This design was run with a modified .lib file in place of the original IHP SG13G2 PDK's. Gate delays, capacitances and power were changed (see the excerpt below), so these are not the results of the original IHP SG13G2. The PDK's .lef, .gds and wire RC files are unchanged.

## src/rtl/event_rate_meter.sv

```systemverilog
// event_rate_meter
//   Counts single-cycle event pulses over a fixed window of WINDOW_CYCLES clocks
//   using a two-digit BCD accumulator that saturates at 99. At each window end the
//   count (and a saturation flag) is latched for display and the accumulator
//   restarts. The latched value drives a 2-digit multiplexed seven-segment output.
//
// Ports
//   clk          in   rising-edge clock
//   reset        in   asynchronous, active-high reset
//   event_pulse  in   event strobe; each high cycle counts as one event
//   enable       in   1 = measure; 0 = timer/accumulator held cleared
//   count_bcd    out  latched count of last completed window {tens,units}
//   overflow     out  latched: last completed window saw more than 99 events
//   window_done  out  one-cycle strobe in the cycle count_bcd/overflow update
//   digit_sel    out  0 = units digit on seg, 1 = tens digit on seg
//   seg          out  active-high segments {g,f,e,d,c,b,a}
module event_rate_meter #(
    parameter int unsigned WINDOW_CYCLES = 10_000_000,
    parameter int unsigned MUX_CYCLES    = 10_000
) (
    input  logic       clk,
    input  logic       reset,
    input  logic       event_pulse,
    input  logic       enable,
    output logic [7:0] count_bcd,
    output logic       overflow,
    output logic       window_done,
    output logic       digit_sel,
    output logic [6:0] seg
);

    localparam int unsigned TW = $clog2(WINDOW_CYCLES);
    localparam int unsigned MW = (MUX_CYCLES > 1) ? $clog2(MUX_CYCLES) : 1;
    localparam logic [TW-1:0] T_LAST = TW'(WINDOW_CYCLES - 1);
    localparam logic [MW-1:0] M_LAST = MW'(MUX_CYCLES - 1);

    logic [TW-1:0] timer;
    logic [3:0]    acc_tens;
    logic [3:0]    acc_units;
    logic          sat;

    logic [3:0]    nx_tens;
    logic [3:0]    nx_units;
    logic          nx_sat;
    logic          terminal;

    logic [MW-1:0] mux_cnt;
    logic [3:0]    digit;
    logic [6:0]    seg_next;

    assign terminal = enable && (timer == T_LAST);

    // Accumulator value including this cycle's event; used both for the running
    // count and for the latch on the terminal cycle.
    always_comb begin
        nx_tens  = acc_tens;
        nx_units = acc_units;
        nx_sat   = sat;
        if (event_pulse) begin
            if (acc_tens == 4'd9 && acc_units == 4'd9) begin
                nx_sat = 1'b1;
            end else if (acc_units == 4'd9) begin
                nx_units = 4'd0;
                nx_tens  = acc_tens + 4'd1;
            end else begin
                nx_units = acc_units + 4'd1;
            end
        end
    end

    always_ff @(posedge clk or posedge reset) begin
        if (reset) begin
            timer       <= '0;
            acc_tens    <= '0;
            acc_units   <= '0;
            sat         <= 1'b0;
            count_bcd   <= '0;
            overflow    <= 1'b0;
            window_done <= 1'b0;
        end else if (!enable) begin
            timer       <= '0;
            acc_tens    <= '0;
            acc_units   <= '0;
            sat         <= 1'b0;
            window_done <= 1'b0;
        end else if (terminal) begin
            timer       <= '0;
            acc_tens    <= '0;
            acc_units   <= '0;
            sat         <= 1'b0;
            count_bcd   <= {nx_tens, nx_units};
            overflow    <= nx_sat;
            window_done <= 1'b1;
        end else begin
            timer       <= timer + TW'(1);
            acc_tens    <= nx_tens;
            acc_units   <= nx_units;
            sat         <= nx_sat;
            window_done <= 1'b0;
        end
    end

    // Segment pattern for the digit currently selected; registered below so seg
    // trails digit_sel/count_bcd by one cycle.
    always_comb begin
        digit    = digit_sel ? count_bcd[7:4] : count_bcd[3:0];
        seg_next = 7'h00;
        if (overflow) begin
            seg_next = 7'h40;
        end else if (digit_sel && digit == 4'd0) begin
            seg_next = 7'h00;
        end else begin
            case (digit)
                4'd0:    seg_next = 7'h3F;
                4'd1:    seg_next = 7'h06;
                4'd2:    seg_next = 7'h5B;
                4'd3:    seg_next = 7'h4F;
                4'd4:    seg_next = 7'h66;
                4'd5:    seg_next = 7'h6D;
                4'd6:    seg_next = 7'h7D;
                4'd7:    seg_next = 7'h07;
                4'd8:    seg_next = 7'h7F;
                4'd9:    seg_next = 7'h6F;
                default: seg_next = 7'h00;
            endcase
        end
    end

    always_ff @(posedge clk or posedge reset) begin
        if (reset) begin
            mux_cnt   <= '0;
            digit_sel <= 1'b0;
            seg       <= 7'h3F;
        end else begin
            if (mux_cnt == M_LAST) begin
                mux_cnt   <= '0;
                digit_sel <= ~digit_sel;
            end else begin
                mux_cnt <= mux_cnt + MW'(1);
            end
            seg <= seg_next;
        end
    end

endmodule

```

## config.mk

```make
export PLATFORM = ihp-sg13g2
export DESIGN_NAME = event_rate_meter
export DESIGN_NICKNAME = d
export VERILOG_FILES = /design/src/rtl/event_rate_meter.sv
export SDC_FILE = /design/constraint.sdc
export NUM_CORES = 1
export LEC_CHECK = 0
export BUFFER_PORTS_ARGS = -buffer_cell sg13g2_buf_2
export CORE_AREA = 18 18 157 160
export DETAILED_ROUTE_END_ITERATION = 16
export DIE_AREA = 0 0 175 178
export LIB_FILES = /design/modified/sg13g2_stdcell_typ_1p20V_25C.lib
export PLACE_DENSITY = 0.49
export SYNTH_ARGS = -nofsm -noshare
export SYNTH_HDL_FRONTEND = slang
export SYNTH_SLANG_ARGS = --single-unit
```

## constraint.sdc

```tcl
create_clock -name clk -period 0.8 [get_ports clk]
set_input_delay 0.04 -clock clk [delete_from_list [all_inputs] [get_ports clk]]
set_output_delay 0.04 -clock clk [all_outputs]
set_load 0.02 [all_outputs]
```

## ihp-sg13g2_excerpts/config.mk

```make
# From ihp-sg13g2/config.mk (excerpt)
# The design's config.mk overrides what is set with ?=.
export DONT_USE_CELLS += \
sg13g2_lgcp_1 \
sg13g2_sighold \
sg13g2_slgcp_1 \
sg13g2_dfrbp_2
export IO_PLACER_V ?= Metal2
export IO_PLACER_H ?= Metal3
export CORE_MARGIN ?= 17.5
export PLACE_DENSITY ?= 0.65
export MIN_ROUTING_LAYER    ?= Metal2
export MAX_ROUTING_LAYER    ?= Metal5
```

## ihp-sg13g2_excerpts/tech.lef

```lef
# From ihp-sg13g2/lef/sg13g2_tech.lef (excerpt)
LAYER Metal2
  TYPE ROUTING ;
  DIRECTION VERTICAL ;
  PITCH 0.48 ;
  WIDTH 0.20 ;
END Metal2
LAYER Metal3
  TYPE ROUTING ;
  DIRECTION HORIZONTAL ;
  PITCH 0.42 ;
  WIDTH 0.20 ;
END Metal3
LAYER Metal4
  TYPE ROUTING ;
  DIRECTION VERTICAL ;
  PITCH 0.48 ;
  WIDTH 0.20 ;
END Metal4
LAYER Metal5
  TYPE ROUTING ;
  DIRECTION HORIZONTAL ;
  PITCH 0.42 ;
  WIDTH 0.20 ;
END Metal5
# From ihp-sg13g2/lef/sg13g2_stdcell.lef (excerpt)
SITE CoreSite
  CLASS CORE ;
  SIZE 0.48 BY 3.78 ;
END CoreSite
```

## ihp-sg13g2_excerpts/setRC.tcl

```tcl
# From ihp-sg13g2/setRC.tcl (excerpt)
# kohm/um and pF/um, for estimates until the routed wires are extracted.
set_layer_rc -layer Metal2 -resistance 2.53519E-03 -capacitance 1.69121E-04
set_layer_rc -layer Metal3 -resistance 1.54329E-03 -capacitance 1.82832E-04
set_layer_rc -layer Metal4 -resistance 6.31424E-04 -capacitance 1.66454E-04
set_layer_rc -layer Metal5 -resistance 6.84051E-04 -capacitance 8.57431E-05
set_wire_rc -signal -resistance 2.07259E-03 -capacitance 1.73072E-04
set_wire_rc -clock -resistance 2.48603E-03 -capacitance 1.44812E-04
```

## ihp-sg13g2_excerpts/modified/cells.lib

```liberty
/* modified .lib: these are not the original PDK's values */
/* Excerpt of the modified library that the flow read. Cells: for some kinds of gate, the type with
   the most instances after synthesis of the first run. Some cells of the worst setup path after
   layout of the first run are included. Some of that path's arcs have their delay table, with only
   the index points near the path's slews and loads. Further tables are examples, with their first
   few index points only. Everything else is left out. */
/* /design/modified/sg13g2_stdcell_typ_1p20V_25C.lib (modified) */
library (sg13g2_stdcell_typ_1p20V_25C) {
  delay_model : table_lookup;
  capacitive_load_unit (1,pf);
  leakage_power_unit : "1pW";
  time_unit : "1ns";
  voltage_unit : "1V";
  nom_voltage : 1.2;
  power_lut_template (POWER_7x7ds1) {
    variable_1 : input_transition_time;
    variable_2 : total_output_net_capacitance;
  }
  lu_table_template (TIMING_DELAY_7x7ds1) {
    variable_1 : input_net_transition;
    variable_2 : total_output_net_capacitance;
  }
  power_lut_template (passive_POWER_7x1ds1) {
    variable_1 : input_transition_time;
  }
  cell (sg13g2_a21oi_1) {
    area : 9.072;
    cell_leakage_power : 130.504;
    pin (Y) {
      direction : "output";
      function : "!((A1*A2)+B1)";
      timing () {
        related_pin : "A1";
        timing_sense : negative_unate;
        timing_type : combinational;
        cell_fall (TIMING_DELAY_7x7ds1) {
          index_1 ("0.0186, 0.0966");
          index_2 ("0.001, 0.0234");
          values ( \
            "0.0240872, 0.081909", \
            "0.0418659, 0.107535" \
          );
        }
      }
    }
    pin (A1) {
      direction : "input";
      capacitance : 0.00198919;
      rise_capacitance : 0.00197071;
      fall_capacitance : 0.00200767;
    }
    pin (A2) {
      direction : "input";
      capacitance : 0.00201266;
      rise_capacitance : 0.00204324;
      fall_capacitance : 0.00198209;
    }
    pin (B1) {
      direction : "input";
      capacitance : 0.00189967;
      rise_capacitance : 0.00194621;
      fall_capacitance : 0.00185314;
    }
  }
  cell (sg13g2_and2_1) {
    area : 9.072;
    cell_leakage_power : 188.526;
    pin (X) {
      direction : "output";
      function : "(A*B)";
      timing () {
        related_pin : "A";
        timing_sense : positive_unate;
        timing_type : combinational;
        cell_rise (TIMING_DELAY_7x7ds1) {
          index_1 ("0.0186, 0.0966, 0.174");
          index_2 ("0.001, 0.0234");
          values ( \
            "0.0430934, 0.0878033", \
            "0.0640167, 0.109359", \
            "0.0777472, 0.123627" \
          );
        }
      }
    }
    pin (A) {
      direction : "input";
      capacitance : 0.00223745;
      rise_capacitance : 0.00223905;
      fall_capacitance : 0.00223585;
    }
    pin (B) {
      direction : "input";
      capacitance : 0.00223179;
      rise_capacitance : 0.00227876;
      fall_capacitance : 0.00218481;
    }
  }
  cell (sg13g2_buf_1) {
    area : 7.2576;
    cell_leakage_power : 113.627;
    pin (X) {
      direction : "output";
      function : "A";
      timing () {
        related_pin : "A";
        timing_sense : positive_unate;
        timing_type : combinational;
        cell_fall (TIMING_DELAY_7x7ds1) {
          index_1 ("0.0186, 0.0966");
          index_2 ("0.001, 0.0234");
          values ( \
            "0.0331999, 0.0679713", \
            "0.0538532, 0.0895457" \
          );
        }
      }
    }
    pin (A) {
      direction : "input";
      capacitance : 0.00194652;
      rise_capacitance : 0.00197175;
      fall_capacitance : 0.00192128;
    }
  }
  cell (sg13g2_dfrbpq_1) {
    area : 48.9888;
    cell_leakage_power : 566.673;
    pin (Q) {
      direction : "output";
      function : "IQ";
      timing () {
        related_pin : "CLK";
        timing_sense : non_unate;
        timing_type : rising_edge;
        cell_rise (TIMING_DELAY_7x7ds1) {
          index_1 ("0.0186, 0.0966");
          index_2 ("0.001, 0.0234, 0.039");
          values ( \
            "0.0828454, 0.117425, 0.140382", \
            "0.102758, 0.137642, 0.160661" \
          );
        }
      }
    }
    pin (CLK) {
      direction : "input";
      capacitance : 0.00249271;
      rise_capacitance : 0.00267242;
      fall_capacitance : 0.00228306;
      internal_power () {
        rise_power (passive_POWER_7x1ds1) {
          index_1 ("0.0186, 0.0966");
          values ( \
            "0.0106049, 0.0102341" \
          );
        }
      }
    }
    pin (D) {
      direction : "input";
      capacitance : 0.00127766;
      rise_capacitance : 0.00126858;
      fall_capacitance : 0.00128675;
    }
    pin (RESET_B) {
      direction : "input";
      capacitance : 0.00457799;
      rise_capacitance : 0.00458693;
      fall_capacitance : 0.00457054;
    }
    ff (IQ,IQN) {
      clear : "RESET_B'";
      clocked_on : "CLK";
      next_state : "D";
    }
  }
  cell (sg13g2_inv_1) {
    area : 5.4432;
    cell_leakage_power : 74.9738;
    pin (Y) {
      direction : "output";
      function : "!(A)";
      timing () {
        related_pin : "A";
        timing_sense : negative_unate;
        timing_type : combinational;
        cell_rise (TIMING_DELAY_7x7ds1) {
          index_1 ("0.0186, 0.0966");
          index_2 ("0.001, 0.0234, 0.039");
          values ( \
            "0.0121332, 0.0500892, 0.0756008", \
            "0.0235017, 0.0751536, 0.101682" \
          );
        }
      }
    }
    pin (A) {
      direction : "input";
      capacitance : 0.00220794;
      rise_capacitance : 0.00224778;
      fall_capacitance : 0.0021681;
    }
  }
  cell (sg13g2_mux2_1) {
    area : 18.144;
    cell_leakage_power : 263.583;
    pin (X) {
      direction : "output";
      function : "(!S*A0)+(S*A1)";
      timing () {
        related_pin : "A0";
        timing_sense : positive_unate;
        timing_type : combinational;
        cell_rise (TIMING_DELAY_7x7ds1) {
          index_1 ("0.0186, 0.0966, 0.174");
          index_2 ("0.001, 0.0234");
          values ( \
            "0.0567666, 0.107509", \
            "0.0822841, 0.133266", \
            "0.0996486, 0.151272" \
          );
        }
      }
    }
    pin (A0) {
      direction : "input";
      capacitance : 0.00189077;
      rise_capacitance : 0.00191965;
      fall_capacitance : 0.00186189;
    }
    pin (A1) {
      direction : "input";
      capacitance : 0.00196153;
      rise_capacitance : 0.00199029;
      fall_capacitance : 0.00193278;
    }
    pin (S) {
      direction : "input";
      capacitance : 0.00343421;
      rise_capacitance : 0.00346568;
      fall_capacitance : 0.00340274;
    }
  }
  cell (sg13g2_nand2_1) {
    area : 7.2576;
    cell_leakage_power : 104.807;
    pin (Y) {
      direction : "output";
      function : "!(A*B)";
      timing () {
        related_pin : "B";
        timing_sense : negative_unate;
        timing_type : combinational;
        cell_fall (TIMING_DELAY_7x7ds1) {
          index_1 ("0.0186, 0.0966");
          index_2 ("0.001, 0.0234, 0.039");
          values ( \
            "0.0252438, 0.092286, 0.138138", \
            "0.04298, 0.118843, 0.16526" \
          );
        }
      }
    }
    pin (A) {
      direction : "input";
      capacitance : 0.00282821;
      rise_capacitance : 0.00286909;
      fall_capacitance : 0.00278734;
    }
    pin (B) {
      direction : "input";
      capacitance : 0.00291856;
      rise_capacitance : 0.00303411;
      fall_capacitance : 0.002803;
    }
  }
  cell (sg13g2_nor2_1) {
    area : 7.2576;
    cell_leakage_power : 140.141;
    pin (Y) {
      direction : "output";
      function : "!(A+B)";
      internal_power () {
        related_pin : "B";
        rise_power (POWER_7x7ds1) {
          index_1 ("0.0186, 0.0966");
          index_2 ("0.001, 0.0234, 0.039");
          values ( \
            "0.00154586, 0.001835, 0.00183673", \
            "0.00148813, 0.00165971, 0.00168429" \
          );
        }
      }
    }
    pin (A) {
      direction : "input";
      capacitance : 0.00209807;
      rise_capacitance : 0.0020784;
      fall_capacitance : 0.00211773;
    }
    pin (B) {
      direction : "input";
      capacitance : 0.00201415;
      rise_capacitance : 0.00206501;
      fall_capacitance : 0.00196328;
    }
  }
  cell (sg13g2_nor3_2) {
    area : 16.3296;
    pin (Y) {
      direction : "output";
      function : "!(A+B+C)";
      timing () {
        related_pin : "B";
        timing_sense : negative_unate;
        timing_type : combinational;
        cell_rise (TIMING_DELAY_7x7ds1) {
          index_1 ("0.0186, 0.0966");
          index_2 ("0.001, 0.0468");
          values ( \
            "0.0414064, 0.172413", \
            "0.0571159, 0.191032" \
          );
        }
      }
    }
    pin (A) {
      direction : "input";
      capacitance : 0.00397419;
      rise_capacitance : 0.0039288;
      fall_capacitance : 0.00401957;
    }
    pin (B) {
      direction : "input";
      capacitance : 0.00396874;
      rise_capacitance : 0.0039676;
      fall_capacitance : 0.00396987;
    }
    pin (C) {
      direction : "input";
      capacitance : 0.00384458;
      rise_capacitance : 0.00396277;
      fall_capacitance : 0.00372637;
    }
  }
  cell (sg13g2_o21ai_1) {
    area : 9.072;
    cell_leakage_power : 111.443;
    pin (Y) {
      direction : "output";
      function : "!((A1+A2)*B1)";
      timing () {
        related_pin : "A2";
        timing_sense : negative_unate;
        timing_type : combinational;
        cell_rise (TIMING_DELAY_7x7ds1) {
          index_1 ("0.0186, 0.0966");
          index_2 ("0.001, 0.0234");
          values ( \
            "0.0485416, 0.179582", \
            "0.0729548, 0.209153" \
          );
        }
      }
    }
    pin (A1) {
      direction : "input";
      capacitance : 0.00222522;
      rise_capacitance : 0.00228636;
      fall_capacitance : 0.00216409;
    }
    pin (A2) {
      direction : "input";
      capacitance : 0.0022048;
      rise_capacitance : 0.00232818;
      fall_capacitance : 0.00208142;
    }
    pin (B1) {
      direction : "input";
      capacitance : 0.00211836;
      rise_capacitance : 0.00217775;
      fall_capacitance : 0.00205896;
    }
  }
  cell (sg13g2_or3_1) {
    area : 12.7008;
    cell_leakage_power : 201.173;
    pin (X) {
      direction : "output";
      function : "(A+B+C)";
      timing () {
        related_pin : "A";
        timing_sense : positive_unate;
        timing_type : combinational;
        cell_rise (TIMING_DELAY_7x7ds1) {
          index_1 ("0.0186, 0.0966");
          index_2 ("0.001, 0.0234, 0.039");
          values ( \
            "0.0316326, 0.0647765, 0.0861944", \
            "0.0516666, 0.0850037, 0.106402" \
          );
        }
      }
    }
    pin (A) {
      direction : "input";
      capacitance : 0.0025164;
      rise_capacitance : 0.00252667;
      fall_capacitance : 0.00250615;
    }
    pin (B) {
      direction : "input";
      capacitance : 0.0024518;
      rise_capacitance : 0.00248745;
      fall_capacitance : 0.00241615;
    }
    pin (C) {
      direction : "input";
      capacitance : 0.00233099;
      rise_capacitance : 0.00242441;
      fall_capacitance : 0.00223758;
    }
  }
  cell (sg13g2_xnor2_1) {
    area : 14.5152;
    cell_leakage_power : 208.401;
    pin (Y) {
      direction : "output";
      function : "!(A^B)";
      timing () {
        related_pin : "A";
        timing_sense : non_unate;
        timing_type : combinational;
        cell_rise (TIMING_DELAY_7x7ds1) {
          index_1 ("0.0186, 0.0966");
          index_2 ("0.001, 0.0234");
          values ( \
            "0.042429, 0.145404", \
            "0.0639115, 0.170495" \
          );
        }
      }
      internal_power () {
        related_pin : "B";
        rise_power (POWER_7x7ds1) {
          index_1 ("0.0186, 0.0966, 0.174");
          index_2 ("0.001, 0.0234, 0.039");
          values ( \
            "0.00771602, 0.00768395, 0.0075089", \
            "0.00738895, 0.00754187, 0.00750471", \
            "0.00739436, 0.00755539, 0.00750205" \
          );
        }
      }
    }
    pin (A) {
      direction : "input";
      capacitance : 0.00517205;
      rise_capacitance : 0.00520258;
      fall_capacitance : 0.00514151;
    }
    pin (B) {
      direction : "input";
      capacitance : 0.00468125;
      rise_capacitance : 0.00470084;
      fall_capacitance : 0.00466165;
    }
  }
}
```

Results with the modified .lib:
==> Cells and area after synthesis of the first run, for the excerpt's cell types <==
{ "synth_cell_usage": {"columns": ["lib_cell", "count", "area_um2"], "rows": [
  ["dfrbpq_1", 65, 3184.3],
  ["nor2_1", 38, 275.8],
  ["nand2_1", 32, 232.2],
  ["o21ai_1", 21, 190.5],
  ["xnor2_1", 19, 275.8],
  ["inv_1", 19, 103.4],
  ["a21oi_1", 10, 90.7],
  ["buf_1", 9, 65.3],
  ["mux2_1", 6, 108.9],
  ["and2_1", 6, 54.4],
  ["or3_1", 3, 38.1],
  ["nor3_2", 1, 16.3],
  ["types not in the excerpt (15)", 92, 1059.5],
  ["all cells", 321, 5695.3]
]} }

==> Cell delays on the worst setup path of the routed design of the first run <==
Extracted parasitics: loads include the wires, and delays are computed at the effective capacitance, not at the whole load.
{ "layout_path_start": {"path_type": "flip-flop to flip-flop", "launch_clock_arrival_ns": 0.1558} }
{ "layout_arcs": {"columns": ["lib_cell", "arc", "edges", "input_wire_delay_ns", "input_slew_ns", "fanout", "load_pF", "arc_delay_ns", "t_out_ns"], "rows": [
  ["dfrbpq_1", "CLK -> Q", "rise -> rise", 0.0000, 0.0146, 4, 0.0182, 0.1082, 0.2640],
  ["nand4_1", "B -> Y", "rise -> fall", 0.0001, 0.0432, 1, 0.0044, 0.0767, 0.3409],
  ["buf_1", "A -> X", "fall -> fall", 0.0000, 0.0631, 5, 0.0181, 0.0718, 0.4127],
  ["buf_1", "A -> X", "fall -> fall", 0.0002, 0.0409, 6, 0.0190, 0.0672, 0.4800],
  ["nor3_2", "B -> Y", "fall -> rise", 0.0001, 0.0423, 5, 0.0205, 0.1023, 0.5825],
  ["buf_1", "A -> X", "rise -> rise", 0.0001, 0.1086, 4, 0.0164, 0.0828, 0.6654],
  ["nand2_1", "B -> Y", "rise -> fall", 0.0003, 0.0477, 1, 0.0029, 0.0379, 0.7036],
  ["o21ai_1", "A2 -> Y", "fall -> rise", 0.0000, 0.0245, 1, 0.0039, 0.0675, 0.7711],
  ["a21oi_1", "A1 -> Y", "rise -> fall", 0.0000, 0.0626, 1, 0.0022, 0.0373, 0.8085]
]} }
{ "layout_path_end": {"t_arrival_ns": 0.8085, "required_ns": 0.8973, "slack_ns": 0.0888} }

Results with the modified .lib:
==> results_dict.tcl, run 1 <==
set metrics [dict create \
    synth.cell_area_um2 5695 \
    crit_required_ns 0.90 \
    cts_sinks 65 \
    clkPwrFrac 0.493 \
    fin_nets 383 \
    p_int_mw 7.488 \
    grt_max_degree 17 \
    cpPeakStageDelay_ns 0.11 \
    switching_share 0.1391 \
    syn2layout_area_growth_pct 21.28 \
    synthTopCellsByArea "dfrbpq_1 56%, nor2_1 4.8%, xnor2_1 4.8%" \
    vias_per_cell 5.895 \
    ys.warnings.count 1 \
    cp_cell_sequence "nand4_1, buf_1, buf_1, nor3_2, buf_1, nand2_1, o21ai_1, a21oi_1" \
    critPathSlowestCell "dfrbpq_1" \
    fmax_mhz 1406 \
    slew-limit-headroom 0.9287 \
    cts_made_buffers 17 \
    routabilityCongestion 0.4367 \
    rr_startpoint "timer[1]" \
    finalHoldViolCount 0 \
    antenna_found_initial 0 \
    violations "max-fanout violations" \
    cts_buffer_depth 2 \
    start_util 0.2936 \
    drtIter0Drc 80 \
    final-setup-viol-count 0 \
    setup_tns_ns 0 \
    rsz0062_at_grt "no" \
    drive_gt1_frac 0.1633 \
    die_area_um2 31150 \
    crit_top_cell "buf_1" \
    crit_arrival_ns 0.81 \
    reg2reg_to "timer[20]" \
    die_w_um 175 \
    core_um2 19400 \
    maxCapViolations 0 \
    cts_hold_buffers 0 \
    slew_viol_final 0 \
    grt_overflow 0 \
    h-tree-depth 4 \
    syn_nets 325 \
    r2r_slack_ns 0.09 \
    pwr-share-comb 0.016 \
    ir_drop_uv 7854 \
    grt_usage 0.04188 \
    cts-root-buf "buf_8" \
    n_fill_cell 1238 \
    tritoncts "built" \
    synthMostInstantiatedCell "dfrbpq_1" \
    cp-end-kind "register" \
    grt_pass1_wl_um 14660 \
    die_h_um 178 \
    synth_top_area_share 0.5591 \
    ioPinCount 22 \
    synth_common_cells "65 x dfrbpq_1, 38 x nor2_1, 32 x nand2_1" \
    clk_latency_ns 0.16 \
    switchingPower_mw 1.210 \
    status "finished, violations left" \
    synth_seq_cells 65 \
    yosysSeqAreaShare 0.5591 \
    finalCriticalPeriod_ns 0.7112 \
    seqPwrFrac 0.491 \
    wl_per_cell_um 22.35 \
    dp.final_hpwl_um 6410 \
    finalCritPeriodShare 0.8890 \
    route.vias.total 2311 \
    tapCellCount 0 \
    totalWireLength_um 8760 \
    dr.pass1.iters 4 \
    r2r_cells 8 \
    yosys.area.top_type "dfrbpq_1" \
    rows 37 \
    clock_skew_ns 0.006954 \
    crit_path_start_kind "register" \
    drt_drc_violations_left 0 \
    synthFlopType "dfrbpq_1" \
    synth.avg_cell_area_um2 17.74 \
    tightest_slew_ns 0.1788 \
    synth_cells 321 \
    power_density_nw_per_um2 1259 \
    drv_fanout 1 \
    place_ws_ns 0.04122 \
    clkTransAtPathRegs_ns 0.01 \
    port_buffers 21 \
    setup_ws_ns 0.08882 \
    n_antenna_cell 0 \
    grt_pass1_vias 2456 \
    critPathMaxFanout 6 \
    p_leak_nw 932.8 \
    ys_types 27 \
    final_antenna_net_count 0 \
    critPathKind "reg -> reg" \
    holdCritPathClass "in -> async" \
]
==> routing by layer <==
layer	wire (µm)	part of all wire	vias to the layer above	GRT usage
Metal1	-	-	1260	-
Metal2	4578	0.52	1032	0.09915
Metal3	4065	0.46	19	0.07163
Metal4	116	0.013	0	0
Metal5	0	0	-	0
==> critical path: cells and delay by family, from the launching register on <==
family	cells	cell delay, ns
compound gates	2	0.11
flops	1	0.11
buf+inv	3	0.22
simple gates	3	0.22
==> state kept, by name, summed over array words and instances (netlist names) <==
register	flops
acc_tens	4
acc_units	4
count_bcd	8
digit_sel	1
mux_cnt	14
overflow	1
sat	1
seg	7
timer	24
window_done	1
==> what timing repair did <==
action                                  4_1_cts  5_1_grt
setup buffers                                 0        1
endpoints found under the setup margin        0       15
resized for setup                             0        2
==> power groups by stage <==
stage               Sequential (mW)  Combinational (mW)  Clock (mW)
global placement               4.29               0.141           0
finish                         4.27               0.137        4.29
CTS                            4.27               0.140        4.37
floorplan                      4.29              0.0766           0
detailed placement             4.29               0.140           0
global route                   4.27               0.157        4.52
==> placed cells by master (no fill, tap or decap), drive strengths merged <==
cell and n:
nor3 7, and2 6, nor2b 6, mux2 6, nand2 32, or3 3, or4 1, nand4 12
and4 3, nor4 8, inv 19, or2 3, xor2 19, nand3 18, and3 1, xnor2 19
nor2 38, nand2b 9, dfrbpq 65, a22oi 3, o21ai 21, buf 83, a21oi 10
==> per-stage QoR <==
stage,instance area [µm²],hold WS (ns),power [mW],util,std cells
2_1_floorplan,5695,0.1220,4.366,-,321
3_3_place_gp,5998,0.1456,4.430,0.3092,359
3_5_place_dp,5998,0.1462,4.431,0.3092,359
4_1_cts,6884,0.006763,8.779,0.3548,391
5_1_grt,6907,0.02068,8.952,0.3560,392
6_report,6907,0.02205,8.699,0.3560,392
==> logic make-up after synthesis <==
family	share of synthesized area
compound gates	0.05509
xor+xnor	0.09685
buf+inv	0.03632
flops	0.5591
mux	0.01911
simple gates	0.2335
==> layout make-up <==
class / count / area [µm²] / area share
timing repair buffer: 51 / 415.5 / 0.06015
clock buffer: 32 / 885.4 / 0.1282
sequential: 65 / 3184 / 0.4610
inverter: 19 / 103.4 / 0.01497
multi-input combinational: 225 / 2319 / 0.3357
==> worst max path at each step <==
stage                   start           end  slack, ns  cells after the start
floorplan               reset   acc_tens[0]       0.10                      1
global placement    timer[15]  acc_units[3]       0.03                      6
detailed placement   timer[9]  count_bcd[0]       0.04                      4
CTS                  timer[9]  count_bcd[5]       0.04                      4
global route         timer[1]     timer[20]      0.007                      8
finish               timer[1]     timer[20]       0.09                      8
No activity file was read; power rests on OpenSTA's default activity.
==> run 2: changes to the inputs <==
--- a/config.mk
+++ b/config.mk
@@ -10,6 +10,7 @@
 export DETAILED_ROUTE_END_ITERATION = 16
 export DIE_AREA = 0 0 175 178
 export LIB_FILES = /design/modified/sg13g2_stdcell_typ_1p20V_25C.lib
+export MAX_ROUTING_LAYER = Metal4
 export PLACE_DENSITY = 0.49
 export SYNTH_ARGS = -nofsm -noshare
 export SYNTH_HDL_FRONTEND = slang
Results with the modified .lib:
==> run 2 against run 1 <==
Net effect:
- the flow still finishes with violations (max-fanout violations)
- first-iteration DRC count rose by 16%
- setup slack better by 0.0025 ns
- sequential share of layout area unchanged
- clock skew is essentially flat
- non-clock buffer count is the same
- via count down 0.35%
- total power is 0.11% higher
- wire length shrank 0.17%
- combinational power about the same
- critical endpoint unchanged
==> results_dict.tcl, run 2 (synthesis results as in run 1) <==
set metrics [dict create \
    grt_overflow 0 \
    drt_drc_violations_left 0 \
    die_w_um 175 \
    vias_per_cell 5.875 \
    p_int_mw 7.488 \
    syn2layout_area_growth_pct 21.28 \
    drtIter0Drc 93 \
    grt_pass1_vias 2472 \
    start_util 0.2936 \
    die_h_um 178 \
    largestRegisters "timer (24), mux_cnt (14), count_bcd (8)" \
    n_antenna_cell 0 \
    tapCellCount 0 \
    port_buffers 21 \
    finalCriticalPeriod_ns 0.7087 \
    clk_latency_ns 0.16 \
    cts_hold_buffers 0 \
    finalCritPeriodShare 0.8858 \
    drv_fanout 1 \
    grt_max_degree 17 \
    drive_gt1_frac 0.1633 \
    critPathMaxFanout 6 \
    crit_required_ns 0.90 \
    antenna_found_initial 0 \
    clkTransAtPathRegs_ns 0.01 \
    slew-limit-headroom 0.9301 \
    clock_skew_ns 0.007201 \
    rsz0062_at_grt "no" \
    layout_common_cells "65 x dfrbpq_1, 40 x buf_2, 38 x nor2_1, 32 x nand2_1, 26 x buf_1" \
    holdWs_ns 0.02159 \
    ir_drop_uv 7837 \
    cts_sinks 65 \
    rows 37 \
    cts-root-buf "buf_8" \
    dr.pass1.iters 4 \
    route.vias.total 2303 \
    violations "max-fanout violations" \
    finalHoldViolCount 0 \
    r2r_cells 8 \
    final_antenna_net_count 0 \
    pwr-share-comb 0.016 \
    p_leak_nw 932.8 \
    cts_buffer_depth 2 \
    setup_tns_ns 0 \
    seqPwrFrac 0.490 \
    h-tree-depth 4 \
    crit_path_start_kind "register" \
    grt_pass1_wl_um 14650 \
    switching_share 0.1400 \
    status "finished, violations left" \
    largest_reg_flops 24 \
    slew_viol_final 0 \
    maxCapViolations 0 \
    critPathKind "reg -> reg" \
    totalWireLength_um 8745 \
    ioPinCount 22 \
    holdCritPathClass "in -> async" \
    final-setup-viol-count 0 \
    clkPwrFrac 0.494 \
    power_density_nw_per_um2 1261 \
    routabilityCongestion 0.5339 \
    die_area_um2 31150 \
    cp-end-kind "register" \
    setup_ws_ns 0.09132 \
    utilization 0.3560 \
    tightest_slew_ns 0.1752 \
    switchingPower_mw 1.219 \
    dp.final_hpwl_um 6410 \
    core_um2 19400 \
    layout_commonest_cell "dfrbpq_1" \
    tritoncts "built" \
    wl_per_cell_um 22.31 \
    fin_total_pwr_mw 8.709 \
    crit_arrival_ns 0.81 \
    fmax_mhz 1411 \
    fin_nets 383 \
    grt_usage 0.05838 \
    cts_made_buffers 17 \
    place_ws_ns 0.04122 \
    top_register "timer" \
]
run 2: cell counts in the layout (fill, tap and decap cells not counted):
Identical to the previous run, type by type.
run 2: power groups by stage:
stage	registers [mW]	clock network (mW)	logic, mW
global route	4.27	4.52	0.157
finish	4.27	4.30	0.138
global placement	4.29	0	0.141
CTS	4.27	4.37	0.140
floorplan	4.29	0	0.0766
detailed placement	4.29	0	0.140
run 2: worst paths after layout:
| kind | from | endpoint | slack [ns] |
|---|---|---|---|
| worst max register to register | timer[1] | timer[20] | 0.09 |
| max in group asynchronous | reset | timer[7] | 0.51 |
| worst min register to register | sat | sat | 0.15 |
| worst max-delay path | timer[1] | timer[20] | 0.09 |
| worst min-delay path | reset | timer[22] | 0.02 |
| min in group clk | enable | timer[22] | 0.02 |
run 2: metal layers:
layer / vias up / GRT usage / wire (µm)
Metal5: - / - / 0
Metal4: 0 / 0 / 102
Metal3: 16 / 0.07119 / 4104
Metal2: 1025 / 0.09960 / 4538
Metal1: 1262 / - / -
run 2: repair_timing:
item                       CTS  global route
setup endpoints to repair    0            15
resized for setup            0             2
setup buffers                0             1
run 2: through the flow:
step                instances  instance area [µm²]
floorplan                 321                 5695
global placement          359                 5998
detailed placement        359                 5998
CTS                       391                 6884
global route              392                 6907
finish                    392                 6907
run 2: worst max-delay path: stages, from the launching register on:
cell      delay [ns]
dfrbpq_1        0.11
nand4_1         0.07
buf_1           0.07
buf_1           0.07
nor3_2          0.10
buf_1           0.08
nand2_1         0.04
o21ai_1         0.07
a21oi_1         0.04
run 2: layout make-up:
class	count	area, µm²
clock buffers	32	885.4
fillers	1238	12490
multi-input cells	225	2319
inverters	19	103.4
repair buffers	51	415.5
flip-flops and latches	65	3184
==> run 3: changes to the inputs <==
--- a/config.mk
+++ b/config.mk
@@ -12,6 +12,7 @@
 export LIB_FILES = /design/modified/sg13g2_stdcell_typ_1p20V_25C.lib
 export MAX_ROUTING_LAYER = Metal4
 export PLACE_DENSITY = 0.49
+export RECOVER_POWER = 100
 export SYNTH_ARGS = -nofsm -noshare
 export SYNTH_HDL_FRONTEND = slang
 export SYNTH_SLANG_ARGS = --single-unit
Results with the modified .lib:
==> run 3 against run 2 <==
Net effect:
- the run still ends with max-fanout violations unresolved
- wire length about the same
- critical path depth down 2
- die area unchanged
- combinational power down 4%
- sequential share of layout area up 0.33 points
- core utilization down 0.25 points
- critical path type unchanged
- critical endpoint is now count_bcd[3]
- largest cell class unchanged
- largest power group unchanged
- highest routed layer unchanged
==> results_dict.tcl, run 3 (synthesis results as in run 1) <==
set metrics [dict create \
    status "finished, violations left" \
    violations "max-fanout violations" \
    utilization 0.3535 \
    routabilityCongestion 0.5339 \
    tightest_slew_ns 0.1760 \
    layout_common_cells "65 x dfrbpq_1, 47 x buf_1, 38 x nor2_1, 32 x nand2_1, 21 x o21ai_1" \
    final_antenna_net_count 0 \
    clkTransAtPathRegs_ns 0.01 \
    power_density_nw_per_um2 1269 \
    critPathTopFamily "simple AND/OR/NAND/NOR gates" \
    grt_pass1_vias 2472 \
    final-setup-viol-count 0 \
    port_buffers 21 \
    dr.pass1.iters 4 \
    cts_sinks 65 \
    totalWireLength_um 8744 \
    finalCriticalPeriod_ns 0.7395 \
    finalCritPeriodShare 0.9244 \
    drv_fanout 1 \
    setup_tns_ns 0 \
    tapCellCount 0 \
    cp-end-kind "register" \
    grt_max_degree 17 \
    crit_path_start "timer[1]" \
    fmax_mhz 1352 \
    maxCapViolations 0 \
    p_leak_nw 933.7 \
    tritoncts "built" \
    largestRegisters "timer (24), mux_cnt (14), count_bcd (8)" \
    rows 37 \
    drtIter0Drc 83 \
    cts_buffer_depth 2 \
    critPathKind "reg -> reg" \
    die_h_um 178 \
    h-tree-depth 4 \
    top_register "timer" \
    crit_buf_inv 2 \
    die_w_um 175 \
    slew_viol_final 0 \
    clk_latency_ns 0.16 \
    critPathSlowestCell "nand4_1" \
    syn2layout_area_growth_pct 20.42 \
    crit_required_ns 0.90 \
    grt_overflow 0 \
    drt_drc_violations_left 0 \
    layout_commonest_cell "dfrbpq_1" \
    vias_per_cell 5.926 \
    cts-root-buf "buf_8" \
    grt_usage 0.05838 \
    rr_startpoint "timer[1]" \
    finalHoldViolCount 0 \
    rsz0062_at_grt "no" \
    critPathMaxFanout 8 \
    holdCritPathClass "in -> async" \
    start_util 0.2936 \
    grt_pass1_wl_um 14650 \
    largest_reg_flops 24 \
    ir_drop_uv 10680 \
    cpPeakStageDelay_ns 0.14 \
    crit_path_start_kind "register" \
    route.vias.total 2323 \
    ioPinCount 22 \
    wl_per_cell_um 22.31 \
    cp_cell_sequence "nand4_1, buf_1, nor4_1, nand4_1, buf_1, o21ai_1" \
    cts_made_buffers 17 \
    slew-limit-headroom 0.9298 \
    fin_nets 383 \
    holdWs_ns 0.02123 \
    n_antenna_cell 0 \
    drive_gt1_frac 0.1071 \
    dp.final_hpwl_um 6410 \
    crit_arrival_ns 0.83 \
    core_um2 19400 \
    die_area_um2 31150 \
    clock_skew_ns 0.006542 \
    antenna_found_initial 0 \
]
==> run 3: changes by cell type in the layout (fill, tap and decap cells not counted) <==
cell	change
buf_2	-21
nor4_2	-1
nor4_1	+1
buf_1	+21
==> run 3: power by group <==
| group | switching (mW) | internal [mW] |
|---|---|---|
| clock | 1.11 | 3.19 |
| sequential | 0.0152 | 4.26 |
| combinational | 0.0906 | 0.0425 |
| total | 1.22 | 7.48 |
==> run 3: path summary, 6_finish.rpt <==
| kind | end | slack, ns | cells after the start |
|---|---|---|---|
| worst max-delay path | count_bcd[3] | 0.06 | 6 |
| worst min-delay path | timer[22] | 0.02 | 2 |
| worst max register to register | count_bcd[3] | 0.06 | 6 |
| worst min register to register | sat | 0.15 | 2 |
| max in group asynchronous | timer[7] | 0.52 | 4 |
| min in group clk | timer[22] | 0.02 | 3 |
==> run 3: layout make-up <==
| class | instances | area, µm² |
|---|---|---|
| fillers | 1246 | 12540 |
| flip-flops and latches | 65 | 3184 |
| multi-input cells | 225 | 2308 |
| clock buffers | 32 | 885.4 |
| repair buffers | 51 | 377.4 |
| inverters | 19 | 103.4 |
==> run 3: timing repair <==
action | in CTS | in global routing
gates resized for setup | 0 | 2
setup buffers | 0 | 1
hold buffers | 0 | 0
setup endpoints to repair | 0 | 15
==> run 3: per-stage QoR <==
stage                     setup slack [ns]  area [µm²]  total power [mW]  cells
after floorplan                     0.1037        5695             4.366    321
after CTS                          0.04187        6884             8.779    391
after global routing              0.004294        6858             8.947    392
after detailed placement           0.04122        5998             4.431    359
final                              0.06050        6858             8.704    392
after global placement             0.02646        5998             4.430    359
==> run 3: metal layers <==
metal	routed length [µm]	track usage	vias up	share of wire
Metal1	-	-	1262	-
Metal5	0	-	-	0
Metal3	4117	0.07119	22	0.47
Metal2	4518	0.09960	1039	0.52
Metal4	108	0	0	0.012
